--- config.mk ---
export PLATFORM = asap7
export DESIGN_NAME = pwm_multi
export DESIGN_NICKNAME = d
export VERILOG_FILES = /design/src/rtl/pwm_multi.sv
export SDC_FILE = /design/constraint.sdc
export NUM_CORES = 1
export LEC_CHECK = 0
export ABC_CLOCK_PERIOD_IN_PS = 678
export BUFFER_PORTS_ARGS = -buffer_cell BUFx2_ASAP7_75t_R
export CAP_MARGIN = 30
export CORE_MARGIN = 1.2
export CORE_UTILIZATION = 50
export CORNER = WC
export CTS_BUF_LIST = BUFx2_ASAP7_75t_R BUFx4_ASAP7_75t_R BUFx8_ASAP7_75t_R
export DETAILED_ROUTE_END_ITERATION = 16
export MAX_ROUTING_LAYER = M5
export PLACE_DENSITY = 0.7
export SYNTH_ARGS = -nofsm -noshare
export SYNTH_HDL_FRONTEND = slang
export SYNTH_SLANG_ARGS = --single-unit
--- constraint.sdc ---
# times in ps, capacitances in fF
create_clock -name clk -period 678 [get_ports clk]
set_input_delay 135.6 -clock clk [delete_from_list [all_inputs] [get_ports clk]]
set_output_delay 135.6 -clock clk [all_outputs]
set_load 10 [all_outputs]
--- src/rtl/pwm_multi.sv ---
// Multi-channel PWM generator with shared period/prescaler, edge or center alignment and
// double-buffered config. Optional per-channel phase offset when PWM_PHASE_EN is defined.
module pwm_multi #(
  parameter int NUM_CH         = 4,
  parameter int CNT_WIDTH      = 10,
  parameter int PRESCALE_WIDTH = 8
) (
  input  logic                          clk,
  input  logic                          reset,
  input  logic                          enable,
  input  logic                          update,
  input  logic [CNT_WIDTH-1:0]          period,
  input  logic [PRESCALE_WIDTH-1:0]     prescale,
  input  logic                          center_aligned,
  input  logic [NUM_CH*CNT_WIDTH-1:0]   duty,
`ifdef PWM_PHASE_EN
  input  logic [NUM_CH*CNT_WIDTH-1:0]   phase,
`endif
  input  logic [NUM_CH-1:0]             active_high,
  output logic [NUM_CH-1:0]             pwm_out,
  output logic                          period_start,
  output logic                          update_pending
);

  logic [PRESCALE_WIDTH-1:0]   pre_cnt_q, pre_cnt_d;
  logic [CNT_WIDTH-1:0]        cnt_q, cnt_d;
  logic                        dir_down_q, dir_down_d;

  logic [CNT_WIDTH-1:0]        period_act_q, period_act_d;
  logic [PRESCALE_WIDTH-1:0]   prescale_act_q, prescale_act_d;
  logic                        center_act_q, center_act_d;
  logic [NUM_CH*CNT_WIDTH-1:0] duty_act_q, duty_act_d;

  logic [CNT_WIDTH-1:0]        period_pend_q, period_pend_d;
  logic [PRESCALE_WIDTH-1:0]   prescale_pend_q, prescale_pend_d;
  logic                        center_pend_q, center_pend_d;
  logic [NUM_CH*CNT_WIDTH-1:0] duty_pend_q, duty_pend_d;

`ifdef PWM_PHASE_EN
  logic [NUM_CH*CNT_WIDTH-1:0] phase_act_q, phase_act_d;
  logic [NUM_CH*CNT_WIDTH-1:0] phase_pend_q, phase_pend_d;
`endif

  logic                        update_pending_q, update_pending_d;
  logic                        update_prev_q;
  logic [NUM_CH-1:0]           pwm_q, pwm_d;
  logic                        period_start_q, period_start_d;

  logic                        update_edge;
  logic                        tick;
  logic                        period_zero;
  logic [CNT_WIDTH-1:0]        period_m1;
  logic                        at_top;
  logic                        period_end;
  logic                        apply_pending;
  logic [CNT_WIDTH-1:0]        cmp_val [NUM_CH];

  assign update_edge   = update & ~update_prev_q;
  assign tick          = enable && (pre_cnt_q == prescale_act_q);
  assign period_zero   = (period_act_q == '0);
  assign period_m1     = period_act_q - CNT_WIDTH'(1);
  assign at_top        = (cnt_q == period_m1);
  // With P==0 every tick counts as a period end so a pending config can always land.
  assign period_end    = tick && (period_zero ||
                                  (center_act_q ? (dir_down_q && (cnt_q == '0)) : at_top));
  assign apply_pending = period_end && update_pending_q;

  always_comb begin
    pre_cnt_d  = pre_cnt_q;
    cnt_d      = cnt_q;
    dir_down_d = dir_down_q;
    if (!enable) begin
      pre_cnt_d  = '0;
      cnt_d      = '0;
      dir_down_d = 1'b0;
    end else if (tick) begin
      pre_cnt_d = '0;
      if (period_zero) begin
        cnt_d      = '0;
        dir_down_d = 1'b0;
      end else if (!center_act_q) begin
        cnt_d      = at_top ? '0 : cnt_q + CNT_WIDTH'(1);
        dir_down_d = 1'b0;
      end else if (!dir_down_q) begin
        // Top value is visited twice: hold the count and only flip direction.
        if (at_top) dir_down_d = 1'b1;
        else        cnt_d      = cnt_q + CNT_WIDTH'(1);
      end else begin
        if (cnt_q == '0) dir_down_d = 1'b0;
        else             cnt_d      = cnt_q - CNT_WIDTH'(1);
      end
      if (apply_pending) begin
        cnt_d      = '0;
        dir_down_d = 1'b0;
      end
    end else begin
      pre_cnt_d = pre_cnt_q + PRESCALE_WIDTH'(1);
    end
  end

  always_comb begin
    period_act_d     = period_act_q;
    prescale_act_d   = prescale_act_q;
    center_act_d     = center_act_q;
    duty_act_d       = duty_act_q;
    period_pend_d    = period_pend_q;
    prescale_pend_d  = prescale_pend_q;
    center_pend_d    = center_pend_q;
    duty_pend_d      = duty_pend_q;
`ifdef PWM_PHASE_EN
    phase_act_d      = phase_act_q;
    phase_pend_d     = phase_pend_q;
`endif
    update_pending_d = update_pending_q;
    if (apply_pending) begin
      period_act_d     = period_pend_q;
      prescale_act_d   = prescale_pend_q;
      center_act_d     = center_pend_q;
      duty_act_d       = duty_pend_q;
`ifdef PWM_PHASE_EN
      phase_act_d      = phase_pend_q;
`endif
      update_pending_d = 1'b0;
    end
    // Capture after the transfer so a coincident edge stays pending for the next period.
    if (update_edge) begin
      period_pend_d    = period;
      prescale_pend_d  = prescale;
      center_pend_d    = center_aligned;
      duty_pend_d      = duty;
`ifdef PWM_PHASE_EN
      phase_pend_d     = phase;
`endif
      update_pending_d = 1'b1;
    end
  end

`ifdef PWM_PHASE_EN
  logic [CNT_WIDTH-1:0] phase_mod;
  logic [CNT_WIDTH:0]   phase_sum;

  always_comb begin
    phase_mod = '0;
    phase_sum = '0;
    for (int i = 0; i < NUM_CH; i++) begin
      cmp_val[i] = cnt_q;
      if (!center_act_q && !period_zero) begin
        phase_mod = phase_act_q[i*CNT_WIDTH +: CNT_WIDTH] % period_act_q;
        phase_sum = {1'b0, cnt_q} + {1'b0, phase_mod};
        if (phase_sum >= {1'b0, period_act_q}) phase_sum = phase_sum - {1'b0, period_act_q};
        cmp_val[i] = phase_sum[CNT_WIDTH-1:0];
      end
    end
  end
`else
  always_comb begin
    for (int i = 0; i < NUM_CH; i++) cmp_val[i] = cnt_q;
  end
`endif

  always_comb begin
    pwm_d = pwm_q;
    if (!enable) begin
      pwm_d = ~active_high;
    end else if (tick) begin
      for (int i = 0; i < NUM_CH; i++) begin
        pwm_d[i] = (!period_zero && (cmp_val[i] < duty_act_q[i*CNT_WIDTH +: CNT_WIDTH]))
                   ? active_high[i] : ~active_high[i];
      end
    end
    period_start_d = period_end;
  end

  always_ff @(posedge clk) begin
    // Tracking update through reset keeps a level held across reset from reading as an edge.
    update_prev_q <= update;
    if (reset) begin
      pre_cnt_q        <= '0;
      cnt_q            <= '0;
      dir_down_q       <= 1'b0;
      period_act_q     <= '0;
      prescale_act_q   <= '0;
      center_act_q     <= 1'b0;
      duty_act_q       <= '0;
      period_pend_q    <= '0;
      prescale_pend_q  <= '0;
      center_pend_q    <= 1'b0;
      duty_pend_q      <= '0;
`ifdef PWM_PHASE_EN
      phase_act_q      <= '0;
      phase_pend_q     <= '0;
`endif
      update_pending_q <= 1'b0;
      pwm_q            <= '0;
      period_start_q   <= 1'b0;
    end else begin
      pre_cnt_q        <= pre_cnt_d;
      cnt_q            <= cnt_d;
      dir_down_q       <= dir_down_d;
      period_act_q     <= period_act_d;
      prescale_act_q   <= prescale_act_d;
      center_act_q     <= center_act_d;
      duty_act_q       <= duty_act_d;
      period_pend_q    <= period_pend_d;
      prescale_pend_q  <= prescale_pend_d;
      center_pend_q    <= center_pend_d;
      duty_pend_q      <= duty_pend_d;
`ifdef PWM_PHASE_EN
      phase_act_q      <= phase_act_d;
      phase_pend_q     <= phase_pend_d;
`endif
      update_pending_q <= update_pending_d;
      pwm_q            <= pwm_d;
      period_start_q   <= period_start_d;
    end
  end

  assign pwm_out        = pwm_q;
  assign period_start   = period_start_q;
  assign update_pending = update_pending_q;

endmodule

==> flow_summary.rst, run 1 <==
.. list-table::
   :header-rows: 1

   * - Metric
     - Value
   * - Result of the run
     - completed
   * - Number of sinks driven by the clock tree
     - 144
   * - Worst Hold Class
     - primary input to register
   * - Clock-pin transition on the worst setup and hold timing paths
     - 26 ps
   * - Period Utilization, post-route
     - 94.67%
   * - Share of the yosys chip area belonging to registers
     - 37.71%
   * - Fraction of the mapped netlist area in adder cells
     - 2.003%
   * - Storage cell area
     - 41.99 um2
   * - Net count reported at finish
     - 895
   * - Worst Hold Launch
     - update
   * - TNS Setup
     - 0 ps
   * - Die X
     - 17.32 um
   * - Max clock buf depth
     - 2
   * - Ratio of cells with drive above 1 in the final layout
     - 42.81%
   * - CP max-delay cell
     - AND4x1_ASAP7_75t_R
   * - Drt initial violations
     - 198
   * - Xor and xnor fraction of the mapped netlist area
     - 5.185%
   * - CTS tree
     - built
   * - Final routed wirelength across all metal layers
     - 1.841 mm
   * - Post-DR vias/cell
     - 7.083
   * - Critical R2R Capture
     - cnt_q[2]
   * - Number of port buffers
     - 72
   * - Cell Rows
     - 54
   * - Area used by multi-input combinational logic
     - 52.43 um2
   * - Post-synthesis to final-layout area growth
     - 1.807%
   * - Root Driver
     - BUFx4_ASAP7_75t_R
   * - Maximum fanout encountered on the critical timing path
     - 17
   * - Setup slack on the worst flop-to-flop path
     - 36 ps
   * - Critical path, cell by cell
     - AND4x1 > AND3x4 > OA211x2 > AND5x1 > AO31x2 > NAND2x2 > OA211x2 > OR3x1 > AOI21x1
   * - DRC violations left
     - 0
   * - Post-synthesis instance area
     - 111.4 um2
   * - Leading cell types by count after synthesis
     - 166 x BUFx2_ASAP7_75t_R, 144 x DFFHQNx1_ASAP7_75t_R, 142 x NAND2x1_ASAP7_75t_R
   * - Max IR drop VDD
     - 1659 uV
   * - Combinational family with the most area after synthesis
     - compound AO/OA/AOI/OAI gates
   * - Number of hold-slack violations in the final timing report
     - 0
   * - Highest clock rate
     - 1558 MHz
   * - Number of global-route vias before repair
     - 6116
   * - Synthesized-area fraction occupied by ao, oa, aoi and oai cells
     - 20.15%
   * - CTS H-tree lvls
     - 4
   * - Max-capacitance violation count
     - 0
   * - Postcts setup bufs
     - 0
   * - Mean area per synthesized cell
     - 0.1255 um2
   * - Remaining global-route overflow
     - 0
   * - Startpoint of the worst-slack reg-to-reg timing path
     - period_act_q[2]
   * - Startpoint-to-endpoint class of the critical path
     - register to register
   * - Maximum number of pins on one net before global-route repair
     - 122
   * - Cell types occupying the most area after synthesis
     - DFFHQNx1_ASAP7_75t_R 38%, OA211x2_ASAP7_75t_R 14%, NAND2x1_ASAP7_75t_R 11%
   * - Resized Gates After CTS
     - 0
   * - Flip-flop and latch count after synthesis
     - 144
   * - Cell count after synthesis
     - 887
   * - Most frequently used cell type in the post-synthesis netlist
     - BUFx2_ASAP7_75t_R
   * - Number of ports placed on the die boundary
     - 73
   * - Yosys Warn Count
     - 1
   * - Post-detailed-route wirelength per cell
     - 1.940 um
   * - Startpoint kind of the worst setup timing path
     - register
   * - Post-layout minimum cycle time
     - 641.8 ps
   * - Inserted Clock Buffers
     - 17
   * - FFs w/ async S/R, synth
     - 0%
   * - Floorplan Core Area
     - 216.5 um2
   * - Simple-Gate Fraction of Synth Area
     - 19.74%
   * - Vias after detailed routing
     - 6722
   * - R2R cell count
     - 9
   * - Delay of the slowest critical-path stage
     - 103 ps
   * - Worst slew slack as a fraction of its limit
     - 24.62%
   * - Fill cells
     - 1127
   * - Starting density of the core
     - 51.43%
   * - Count of antenna-violating nets left after detailed routing
     - 0
   * - Net count after synthesis
     - 954
   * - Min-Delay Path Depth
     - 1
   * - First drt pass iteration count
     - 4
   * - Global router's overall resource usage
     - 9.808%
   * - Final standard cell utilization of the core
     - 52.36%
   * - Number of buffers inserted by hold repair at cts
     - 0
   * - Setup repair after global routing missed its margin
     - no
   * - Unique cell type count in the Yosys netlist
     - 42
   * - Setup Viol. Count Final
     - 0
   * - Estimated wirelength of the detail-placed design
     - 1.298 mm
   * - Cell taking the most area after synthesis
     - DFFHQNx1_ASAP7_75t_R
   * - Least-Margin Pin Slew
     - 241.2 ps
   * - Number of diodes
     - 0
   * - Clk Latency, worst-skew pair
     - 116 ps
   * - First-pass GRT wire length
     - 2.954 mm
   * - Final standard cell count with taps included and fillers excluded
     - 949
   * - Post-Route Skew
     - 8.182 ps
   * - Number of placed instances with taps included
     - 917
   * - Primary FF master, synth
     - DFFHQNx1_ASAP7_75t_R
   * - Required @ worst endpoint
     - 766 ps
   * - Endpoint of the worst hold path
     - update_prev_q
   * - Dominant cell type by count on the critical path
     - OA211x2_ASAP7_75t_R
   * - Worst slack on hold paths
     - 25.12 ps
   * - Crit path capture type
     - register
   * - Power density normalized to cell area
     - 4995 nW/um2
   * - Arrival time of data at the critical path endpoint
     - 730 ps
   * - Area of the die
     - 300.1 um2
   * - GP Congestion
     - 0.6155
   * - Share of the synthesized area in the top cell type
     - 37.71%
   * - Leak pwr
     - 1431 nW
   * - Die Y
     - 17.32 um
   * - Final-report max-slew violation count
     - 0
layout by cell type (no fill, tap or decap), types with 5 or more instances in the layout:
master / n
DFFHQNx1_ASAP7_75t_R: 144
NAND2x1_ASAP7_75t_R: 142
OA211x2_ASAP7_75t_R: 137
BUFx2_ASAP7_75t_R: 90
INVx1_ASAP7_75t_R: 87
XNOR2x2_ASAP7_75t_R: 29
AND2x2_ASAP7_75t_R: 22
MAJx2_ASAP7_75t_R: 17
AND3x1_ASAP7_75t_R: 16
BUFx8_ASAP7_75t_R: 16
AO21x1_ASAP7_75t_R: 15
NOR2x1_ASAP7_75t_R: 13
AND4x1_ASAP7_75t_R: 11
OR3x1_ASAP7_75t_R: 11
AO22x1_ASAP7_75t_R: 8
OR2x2_ASAP7_75t_R: 7
XOR2x2_ASAP7_75t_R: 7
AOI21x1_ASAP7_75t_R: 7
INVx3_ASAP7_75t_R: 5
AND5x1_ASAP7_75t_R: 5
OAI21x1_ASAP7_75t_R: 5
cells by family (layout without fill, tap and decap cells):
group,Yosys count,count (layout)
buf+inv,261,215
simple gates,239,239
compound gates,190,190
flops,144,144
xor+xnor,36,36
fa+ha+maj,17,17
registers in the layout (all words and copies together) (netlist names), 8 cells and up:
register	cells
prescale_pend_q	8
cnt_q	10
duty_pend_q	40
duty_act_q	40
pre_cnt_q	8
period_act_q	10
period_pend_q	10
prescale_act_q	8
stage by stage:
step | total power [mW] | area (um2) | setup WS [ps]
detailed placement | 0.4162 | 108.7 | 47.24
finish | 0.5663 | 113.4 | 36.16
floorplan | 0.4208 | 111.4 | 64.14
global route | 0.5844 | 113.4 | 8.240
global placement | 0.4159 | 108.7 | 53.93
CTS | 0.5689 | 113.4 | 40.83
worst max-delay path by stage:
stage,startpoint,endpoint,slack [ps],depth (start not counted)
after global placement,period_act_q[2],cnt_q[5],54,9
after global routing,period_act_q[2],duty_act_q[28],8,9
after CTS,period_act_q[2],cnt_q[3],41,9
after detailed placement,period_act_q[2],cnt_q[3],47,9
after floorplan,period_act_q[2],cnt_q[0],64,12
final,period_act_q[2],cnt_q[2],36,9
where the power goes:
part,internal (mW),switching [mW],total [mW]
sequential,0.229,0.0139,0.243
combinational,0.0861,0.0795,0.167
clock,0.0750,0.0818,0.157
cell type report:
type	count	share of cell area (%)
multi-input cells	482	46.24
flip-flops and latches	144	37.04
repair buffers	95	6.366
inverters	88	3.421
well taps	108	2.778
clock buffers	18	2.623
clock inverters	14	1.530
routing by layer:
metal | wire, um | share of wire, % | track usage, %
M3 | 810 | 44 | 13.24
M4 | 133 | 7.2 | 2.056
M5 | 59 | 3.2 | 2.505
M7 | 0 | 0 | -
M6 | 0 | 0 | -
M2 | 836 | 45 | 19.32
worst max-delay path, delay by kind of cell, from the launching register on:
kind | cells | cell delay (ps)
AO/OA/AOI/OAI | 4 | 200
flip-flops | 1 | 100
AND/OR/NAND/NOR | 5 | 309
Note: power is estimated with default switching activity, not from simulation.
==> run 2, diff against run 1 <==
--- a/config.mk
+++ b/config.mk
@@ -9,12 +9,13 @@
 export BUFFER_PORTS_ARGS = -buffer_cell BUFx2_ASAP7_75t_R
 export CAP_MARGIN = 30
 export CORE_MARGIN = 1.2
-export CORE_UTILIZATION = 50
+export CORE_UTILIZATION = 62
 export CORNER = WC
 export CTS_BUF_LIST = BUFx2_ASAP7_75t_R BUFx4_ASAP7_75t_R BUFx8_ASAP7_75t_R
 export DETAILED_ROUTE_END_ITERATION = 16
+export GPL_TIMING_DRIVEN = 0
 export MAX_ROUTING_LAYER = M5
-export PLACE_DENSITY = 0.7
+export PLACE_DENSITY = 0.84
 export SYNTH_ARGS = -nofsm -noshare
 export SYNTH_HDL_FRONTEND = slang
 export SYNTH_SLANG_ARGS = --single-unit
==> run 2 against run 1 <==
Hold slack worse by 1.4 ps. Wire length grew 10%. Critical path type unchanged. Sequential power about the same. Die area is 17% lower. Global-route usage increased by 3.5 points. Sequential cell count unchanged.
==> flow_summary.rst, run 2 (same netlist as run 1, synthesis figures left out) <==
.. list-table::
   :header-rows: 1

   * - Metric
     - Value
   * - Starting density of the core
     - 63.11%
   * - Fill cells
     - 905
   * - Final standard cell utilization of the core
     - 69.89%
   * - Highest clock rate
     - 1530 MHz
   * - Cell area after placement
     - 119.5 um2
   * - Global router's overall resource usage
     - 13.29%
   * - Wire length on M2
     - 827 um
   * - Startpoint kind of the worst setup timing path
     - register
   * - Startpoint of the worst-slack reg-to-reg timing path
     - period_act_q[4]
   * - Maximum fanout encountered on the critical timing path
     - 10
   * - Source of the critical timing path
     - period_act_q[4]
   * - Post-DR vias/cell
     - 6.949
   * - Power density normalized to cell area
     - 4755 nW/um2
   * - Max clock buf depth
     - 2
   * - Worst Hold Class
     - primary input to register
   * - Post-layout minimum cycle time
     - 653.5 ps
   * - Result of the run
     - completed
   * - Clk Latency, worst-skew pair
     - 117 ps
   * - First drt pass iteration count
     - 4
   * - Postcts setup bufs
     - 0
   * - Estimated wirelength of the detail-placed design
     - 1.554 mm
   * - Remaining global-route overflow
     - 0
   * - First-pass GRT wire length
     - 3.263 mm
   * - Area of the die
     - 249.7 um2
   * - Setup Viol. Count Final
     - 0
   * - Most frequent standard cell in the layout excluding fill and tap cells
     - BUFx2_ASAP7_75t_R
   * - Die X
     - 15.80 um
   * - Maximum number of pins on one net before global-route repair
     - 17
   * - Number of global-route vias before repair
     - 7067
   * - Number of ports placed on the die boundary
     - 73
   * - Floorplan Core Area
     - 176.5 um2
   * - Area used by multi-input combinational logic
     - 52.43 um2
   * - Max IR drop VDD
     - 1623 uV
   * - Number of port buffers
     - 72
   * - Arrival time of data at the critical path endpoint
     - 748 ps
   * - Largest registers
     - duty_act_q: 40 flops, duty_pend_q: 40 flops
   * - Final routed wirelength across all metal layers
     - 2.032 mm
   * - Period Utilization, post-route
     - 96.39%
   * - Post-Place Setup Slack
     - 27.33 ps
   * - TNS Setup
     - 0 ps
   * - Leak pwr
     - 1682 nW
   * - Root Driver
     - BUFx4_ASAP7_75t_R
   * - Storage cell area
     - 41.99 um2
   * - Post-detailed-route wirelength per cell
     - 1.871 um
   * - Post-synthesis to final-layout area growth
     - 10.75%
   * - Clock-pin transition on the worst setup and hold timing paths
     - 26 ps
   * - Least-Margin Pin Slew
     - 147.9 ps
   * - Crit path capture type
     - register
   * - Number of sinks driven by the clock tree
     - 144
   * - Final-report max-slew violation count
     - 0
   * - Net count reported at finish
     - 1045
   * - CTS tree
     - built
   * - Final instance area
     - 123.3 um2
   * - Final worst-path setup slack
     - 24.47 ps
   * - Number of hold-slack violations in the final timing report
     - 0
   * - Worst Hold Launch
     - update
   * - Max-capacitance violation count
     - 0
   * - Post-Route Skew
     - 9.234 ps
   * - DRC violations left
     - 0
   * - Number of diodes
     - 0
   * - Wire length on M4
     - 185 um
   * - Drt initial violations
     - 183
   * - Startpoint-to-endpoint class of the critical path
     - register to register
   * - Ratio of cells with drive above 1 in the final layout
     - 51.21%
   * - Vias after detailed routing
     - 7547
   * - Cell Rows
     - 49
   * - Number of buffers inserted by hold repair at cts
     - 0
   * - Worst slew slack as a fraction of its limit
     - 53.77%
   * - CTS H-tree lvls
     - 4
   * - Sum of M3 wire segment lengths after detailed routing
     - 961 um
   * - Required @ worst endpoint
     - 772 ps
   * - Count of antenna-violating nets left after detailed routing
     - 0
   * - GP Congestion
     - 0.6133
   * - Die Y
     - 15.80 um
   * - Setup repair after global routing missed its margin
     - no
   * - Highest-count cells in the layout ignoring fill and taps
     - 240 x BUFx2_ASAP7_75t_R, 144 x DFFHQNx1_ASAP7_75t_R, 142 x NAND2x1_ASAP7_75t_R
   * - Max Used Layer
     - M5
   * - Resized Gates After CTS
     - 0
   * - Inserted Clock Buffers
     - 17
## run 2: changes by cell type in the layout (fill, tap and decap cells not counted), moves of 2 or more
cell	change
CKINVDCx5p33_ASAP7_75t_R	-2
BUFx5_ASAP7_75t_R	-3
INVx3_ASAP7_75t_R	-4
INVx2_ASAP7_75t_R	+3
BUFx2_ASAP7_75t_R	+150
INVx5_ASAP7_75t_R	-2
## run 2: metrics by stage
step / instances / total power, mW / hold slack [ps]
CTS: 1086 / 0.5862 / 20.17
floorplan: 887 / 0.4208 / 99.41
global placement: 1057 / 0.4446 / 97.59
detailed placement: 1057 / 0.4464 / 98.00
finish: 1086 / 0.5865 / 23.75
global route: 1086 / 0.6019 / 14.76
## run 2: worst paths after layout
check,cells past startpoint,end,slack [ps]
setup / recovery,10,period_act_q[6],24
hold / removal,1,update_prev_q,24
setup reg to reg,10,period_act_q[6],24
hold reg to reg,2,pwm_out[3],98
## run 2: metal layers
layer / global-route usage [%] / up-vias
M3: 20.01 / 373
M5: 2.690 / 0
M1: - / 3052
M6: - / 0
M7: - / -
M2: 23.97 / 4056
M4: 3.089 / 66
## run 2: layout make-up
class	count	area share [%]
Multi-Input combinational cell	482	42.51
Sequential cell	144	34.05
Buffer	173	10.62
Timing Repair Buffer	72	4.256
Inverter	88	3.121
Clock buffer	19	2.471
Tap cell	98	2.317
Clock inverter	10	0.6620
## run 2: report_power, final
part	switching, mW	internal (mW)
Clock	0.0735	0.0720
Sequential	0.0143	0.229
Combinational	0.0884	0.108
Total	0.176	0.409
## run 2: worst max-delay path, stage by stage (launching register included)
cell,delay [ps]
DFFHQNx1_ASAP7_75t_R,105
AND4x1_ASAP7_75t_R,80
AND3x4_ASAP7_75t_R,55
OA211x2_ASAP7_75t_R,43
AND5x1_ASAP7_75t_R,63
AO31x2_ASAP7_75t_R,45
AND2x2_ASAP7_75t_R,45
BUFx3_ASAP7_75t_R,52
BUFx2_ASAP7_75t_R,62
OA211x2_ASAP7_75t_R,50
BUFx2_ASAP7_75t_R,26
==> run 3, diff against run 2 <==
==> config.mk (replaced) <==
export PLATFORM = asap7
export DESIGN_NAME = pwm_multi
export DESIGN_NICKNAME = d
export VERILOG_FILES = /design/src/rtl/pwm_multi.sv
export SDC_FILE = /design/constraint.sdc
export NUM_CORES = 1
export LEC_CHECK = 0
export ABC_CLOCK_PERIOD_IN_PS = 820
export BUFFER_PORTS_ARGS = -buffer_cell BUFx2_ASAP7_75t_R
export CAP_MARGIN = 30
export CORE_MARGIN = 1.2
export CORE_UTILIZATION = 30
export CORNER = WC
export CTS_BUF_LIST = BUFx2_ASAP7_75t_R BUFx4_ASAP7_75t_R BUFx8_ASAP7_75t_R
export DETAILED_ROUTE_END_ITERATION = 16
export GPL_TIMING_DRIVEN = 0
export MAX_ROUTING_LAYER = M5
export SYNTH_ARGS = -nofsm -noshare
export SYNTH_HDL_FRONTEND = slang
export SYNTH_SLANG_ARGS = --single-unit
==> constraint.sdc (replaced) <==
# times in ps, capacitances in fF
create_clock -name clk -period 820 [get_ports clk]
set_input_delay 164 -clock clk [delete_from_list [all_inputs] [get_ports clk]]
set_output_delay 164 -clock clk [all_outputs]
set_load 10 [all_outputs]
==> run 3 against run 2 <==
Clock-buffer cell count increased by 1. Global-route usage decreased by 5.3 points. Die area increased by 88%. Critical path type unchanged.
==> flow_summary.rst, run 3 (same netlist as run 1, synthesis figures left out) <==
.. list-table::
   :header-rows: 1

   * - Metric
     - Value
   * - Leak pwr
     - 1693 nW
   * - Highest-count cells in the layout ignoring fill and taps
     - 238 x BUFx2_ASAP7_75t_R, 144 x DFFHQNx1_ASAP7_75t_R, 142 x NAND2x1_ASAP7_75t_R
   * - Final-report max-slew violation count
     - 0
   * - Setup Viol. Count Final
     - 0
   * - Number of port buffers
     - 72
   * - Area used by multi-input combinational logic
     - 52.43 um2
   * - Least-Margin Pin Slew
     - 152.5 ps
   * - Final routed wirelength across all metal layers
     - 2.369 mm
   * - Root Driver
     - BUFx4_ASAP7_75t_R
   * - CTS H-tree lvls
     - 4
   * - Wire length on M2
     - 1.073 mm
   * - Arrival time of data at the critical path endpoint
     - 760 ps
   * - Post-detailed-route wirelength per cell
     - 2.095 um
   * - Postcts setup bufs
     - 0
   * - Cell Rows
     - 70
   * - Combinational share of power
     - 32.8%
   * - Net count reported at finish
     - 1045
   * - Inserted Clock Buffers
     - 17
   * - Sum of M3 wire segment lengths after detailed routing
     - 1.095 mm
   * - Post-layout minimum cycle time
     - 661.9 ps
   * - Critical path, cell by cell
     - AND4x2 > AND5x2 > AND3x1 > OA211x2 > AO31x2 > AND2x2 > BUFx3 > BUFx2 > OA211x2 > BUFx2
   * - Area of the die
     - 469.4 um2
   * - Number of diodes
     - 0
   * - Required @ worst endpoint
     - 918 ps
   * - CP top delay family
     - simple AND/OR/NAND/NOR gates
   * - Maximum number of pins on one net before global-route repair
     - 17
   * - Share of total power in sequential cells
     - 40.3%
   * - Storage cell area
     - 41.99 um2
   * - Startpoint-to-endpoint class of the critical path
     - register to register
   * - Setup repair after global routing missed its margin
     - no
   * - Power Internal
     - 346.9 uW
   * - Clk Latency, worst-skew pair
     - 122 ps
   * - Count of antenna-violating nets left after detailed routing
     - 0
   * - Delay of the slowest critical-path stage
     - 116 ps
   * - Floorplan Core Area
     - 363.3 um2
   * - Ratio of cells with drive above 1 in the final layout
     - 51.36%
   * - Number of ports placed on the die boundary
     - 73
   * - First drt pass iteration count
     - 4
   * - Fill cells
     - 1720
   * - Global router's overall resource usage
     - 8.025%
   * - First-pass GRT wire length
     - 3.662 mm
   * - Clk pwr share
     - 26.9%
   * - Psw
     - 151.1 uW
   * - Most frequent standard cell in the layout excluding fill and tap cells
     - BUFx2_ASAP7_75t_R
   * - Remaining global-route overflow
     - 0
   * - Drt initial violations
     - 166
   * - Die Y
     - 21.67 um
   * - Wire length on M4
     - 140 um
   * - Result of the run
     - completed
   * - Post-synthesis to final-layout area growth
     - 12.37%
   * - Clock-pin transition on the worst setup and hold timing paths
     - 30 ps
   * - Number of placed instances with taps included
     - 1099
   * - Worst slew slack as a fraction of its limit
     - 52.34%
   * - Worst Hold Class
     - primary input to register
   * - Post-DR vias/cell
     - 6.595
   * - Startpoint kind of the worst setup timing path
     - register
   * - Max clock buf depth
     - 2
   * - Maximum fanout encountered on the critical timing path
     - 10
   * - Max IR drop VDD
     - 1153 uV
   * - Die X
     - 21.67 um
   * - TNS Setup
     - 0 ps
   * - Number of buffers inserted by hold repair at cts
     - 0
   * - Number of hold-slack violations in the final timing report
     - 0
   * - Crit path capture type
     - register
   * - Starting density of the core
     - 30.65%
   * - Final standard cell count with taps included and fillers excluded
     - 1131
   * - Period Utilization, post-route
     - 80.72%
   * - Number of sinks driven by the clock tree
     - 144
   * - CP max-delay cell
     - DFFHQNx1_ASAP7_75t_R
   * - DRC violations left
     - 0
   * - Vias after detailed routing
     - 7459
   * - Power density normalized to cell area
     - 3992 nW/um2
   * - Switching portion of total power
     - 30.24%
   * - Max Used Layer
     - M5
   * - Number of global-route vias before repair
     - 6939
   * - Resized Gates After CTS
     - 0
   * - Largest registers
     - duty_act_q: 40 flops, duty_pend_q: 40 flops
   * - Max-capacitance violation count
     - 0
   * - Final standard cell utilization of the core
     - 34.44%
   * - Estimated wirelength of the detail-placed design
     - 1.791 mm
   * - Post-Route Skew
     - 10.73 ps
   * - CTS tree
     - built
   * - GP Congestion
     - 0.5858
   * - Crit path buf inv count
     - 3
   * - Highest clock rate
     - 1511 MHz
[run 3: cell types whose count changed in the layout (fill, tap and decap cells not counted), sizes merged]
cell,before,now
BUF,264,265
INV,98,100
[run 3: area by class of cell]
type | instances | area share [%]
clock inverter | 12 | 0.8156
tap | 140 | 3.262
inverter | 88 | 3.076
sequential | 144 | 33.55
clock buffer | 20 | 2.738
multi-input combinational | 482 | 41.90
buffer | 173 | 10.46
timing repair buffer | 72 | 4.194
[run 3: path summary, 6_finish.rpt]
kind                    from  slack, ps                end  depth (start not counted)
setup / recovery    cnt_q[1]        158  prescale_act_q[3]                         10
hold / removal        update         48      update_prev_q                          1
setup reg to reg    cnt_q[1]        158  prescale_act_q[3]                         10
hold reg to reg   pwm_out[3]         98         pwm_out[3]                          2
[run 3: power by group through the flow]
stage	Sequential [mW]	Combinational, mW	Clock, mW
2_1_floorplan	0.205	0.143	0
3_3_place_gp	0.207	0.164	0
3_5_place_dp	0.207	0.164	0
4_1_cts	0.201	0.165	0.137
5_1_grt	0.202	0.173	0.143
6_report	0.201	0.164	0.135
[run 3: through the flow]
step | cell area [um2] | setup slack (ps) | hold WS, ps | total power, mW
6_report | 125.1 | 158.1 | 48.40 | 0.4996
5_1_grt | 125.1 | 134.9 | 38.81 | 0.5174
3_5_place_dp | 120.7 | 165.9 | 97.57 | 0.3713
2_1_floorplan | 111.4 | 206.1 | 99.41 | 0.3482
3_3_place_gp | 120.7 | 165.5 | 97.86 | 0.3707
4_1_cts | 125.1 | 161.5 | 43.52 | 0.5028
[run 3: per-layer routing]
| layer | track usage (%) | vias to the layer above |
|---|---|---|
| M1 | - | 3055 |
| M2 | 14.90 | 4063 |
| M3 | 11.61 | 286 |
| M4 | 1.844 | 55 |
| M5 | 1.771 | 0 |
| M6 | - | 0 |
| M7 | - | - |
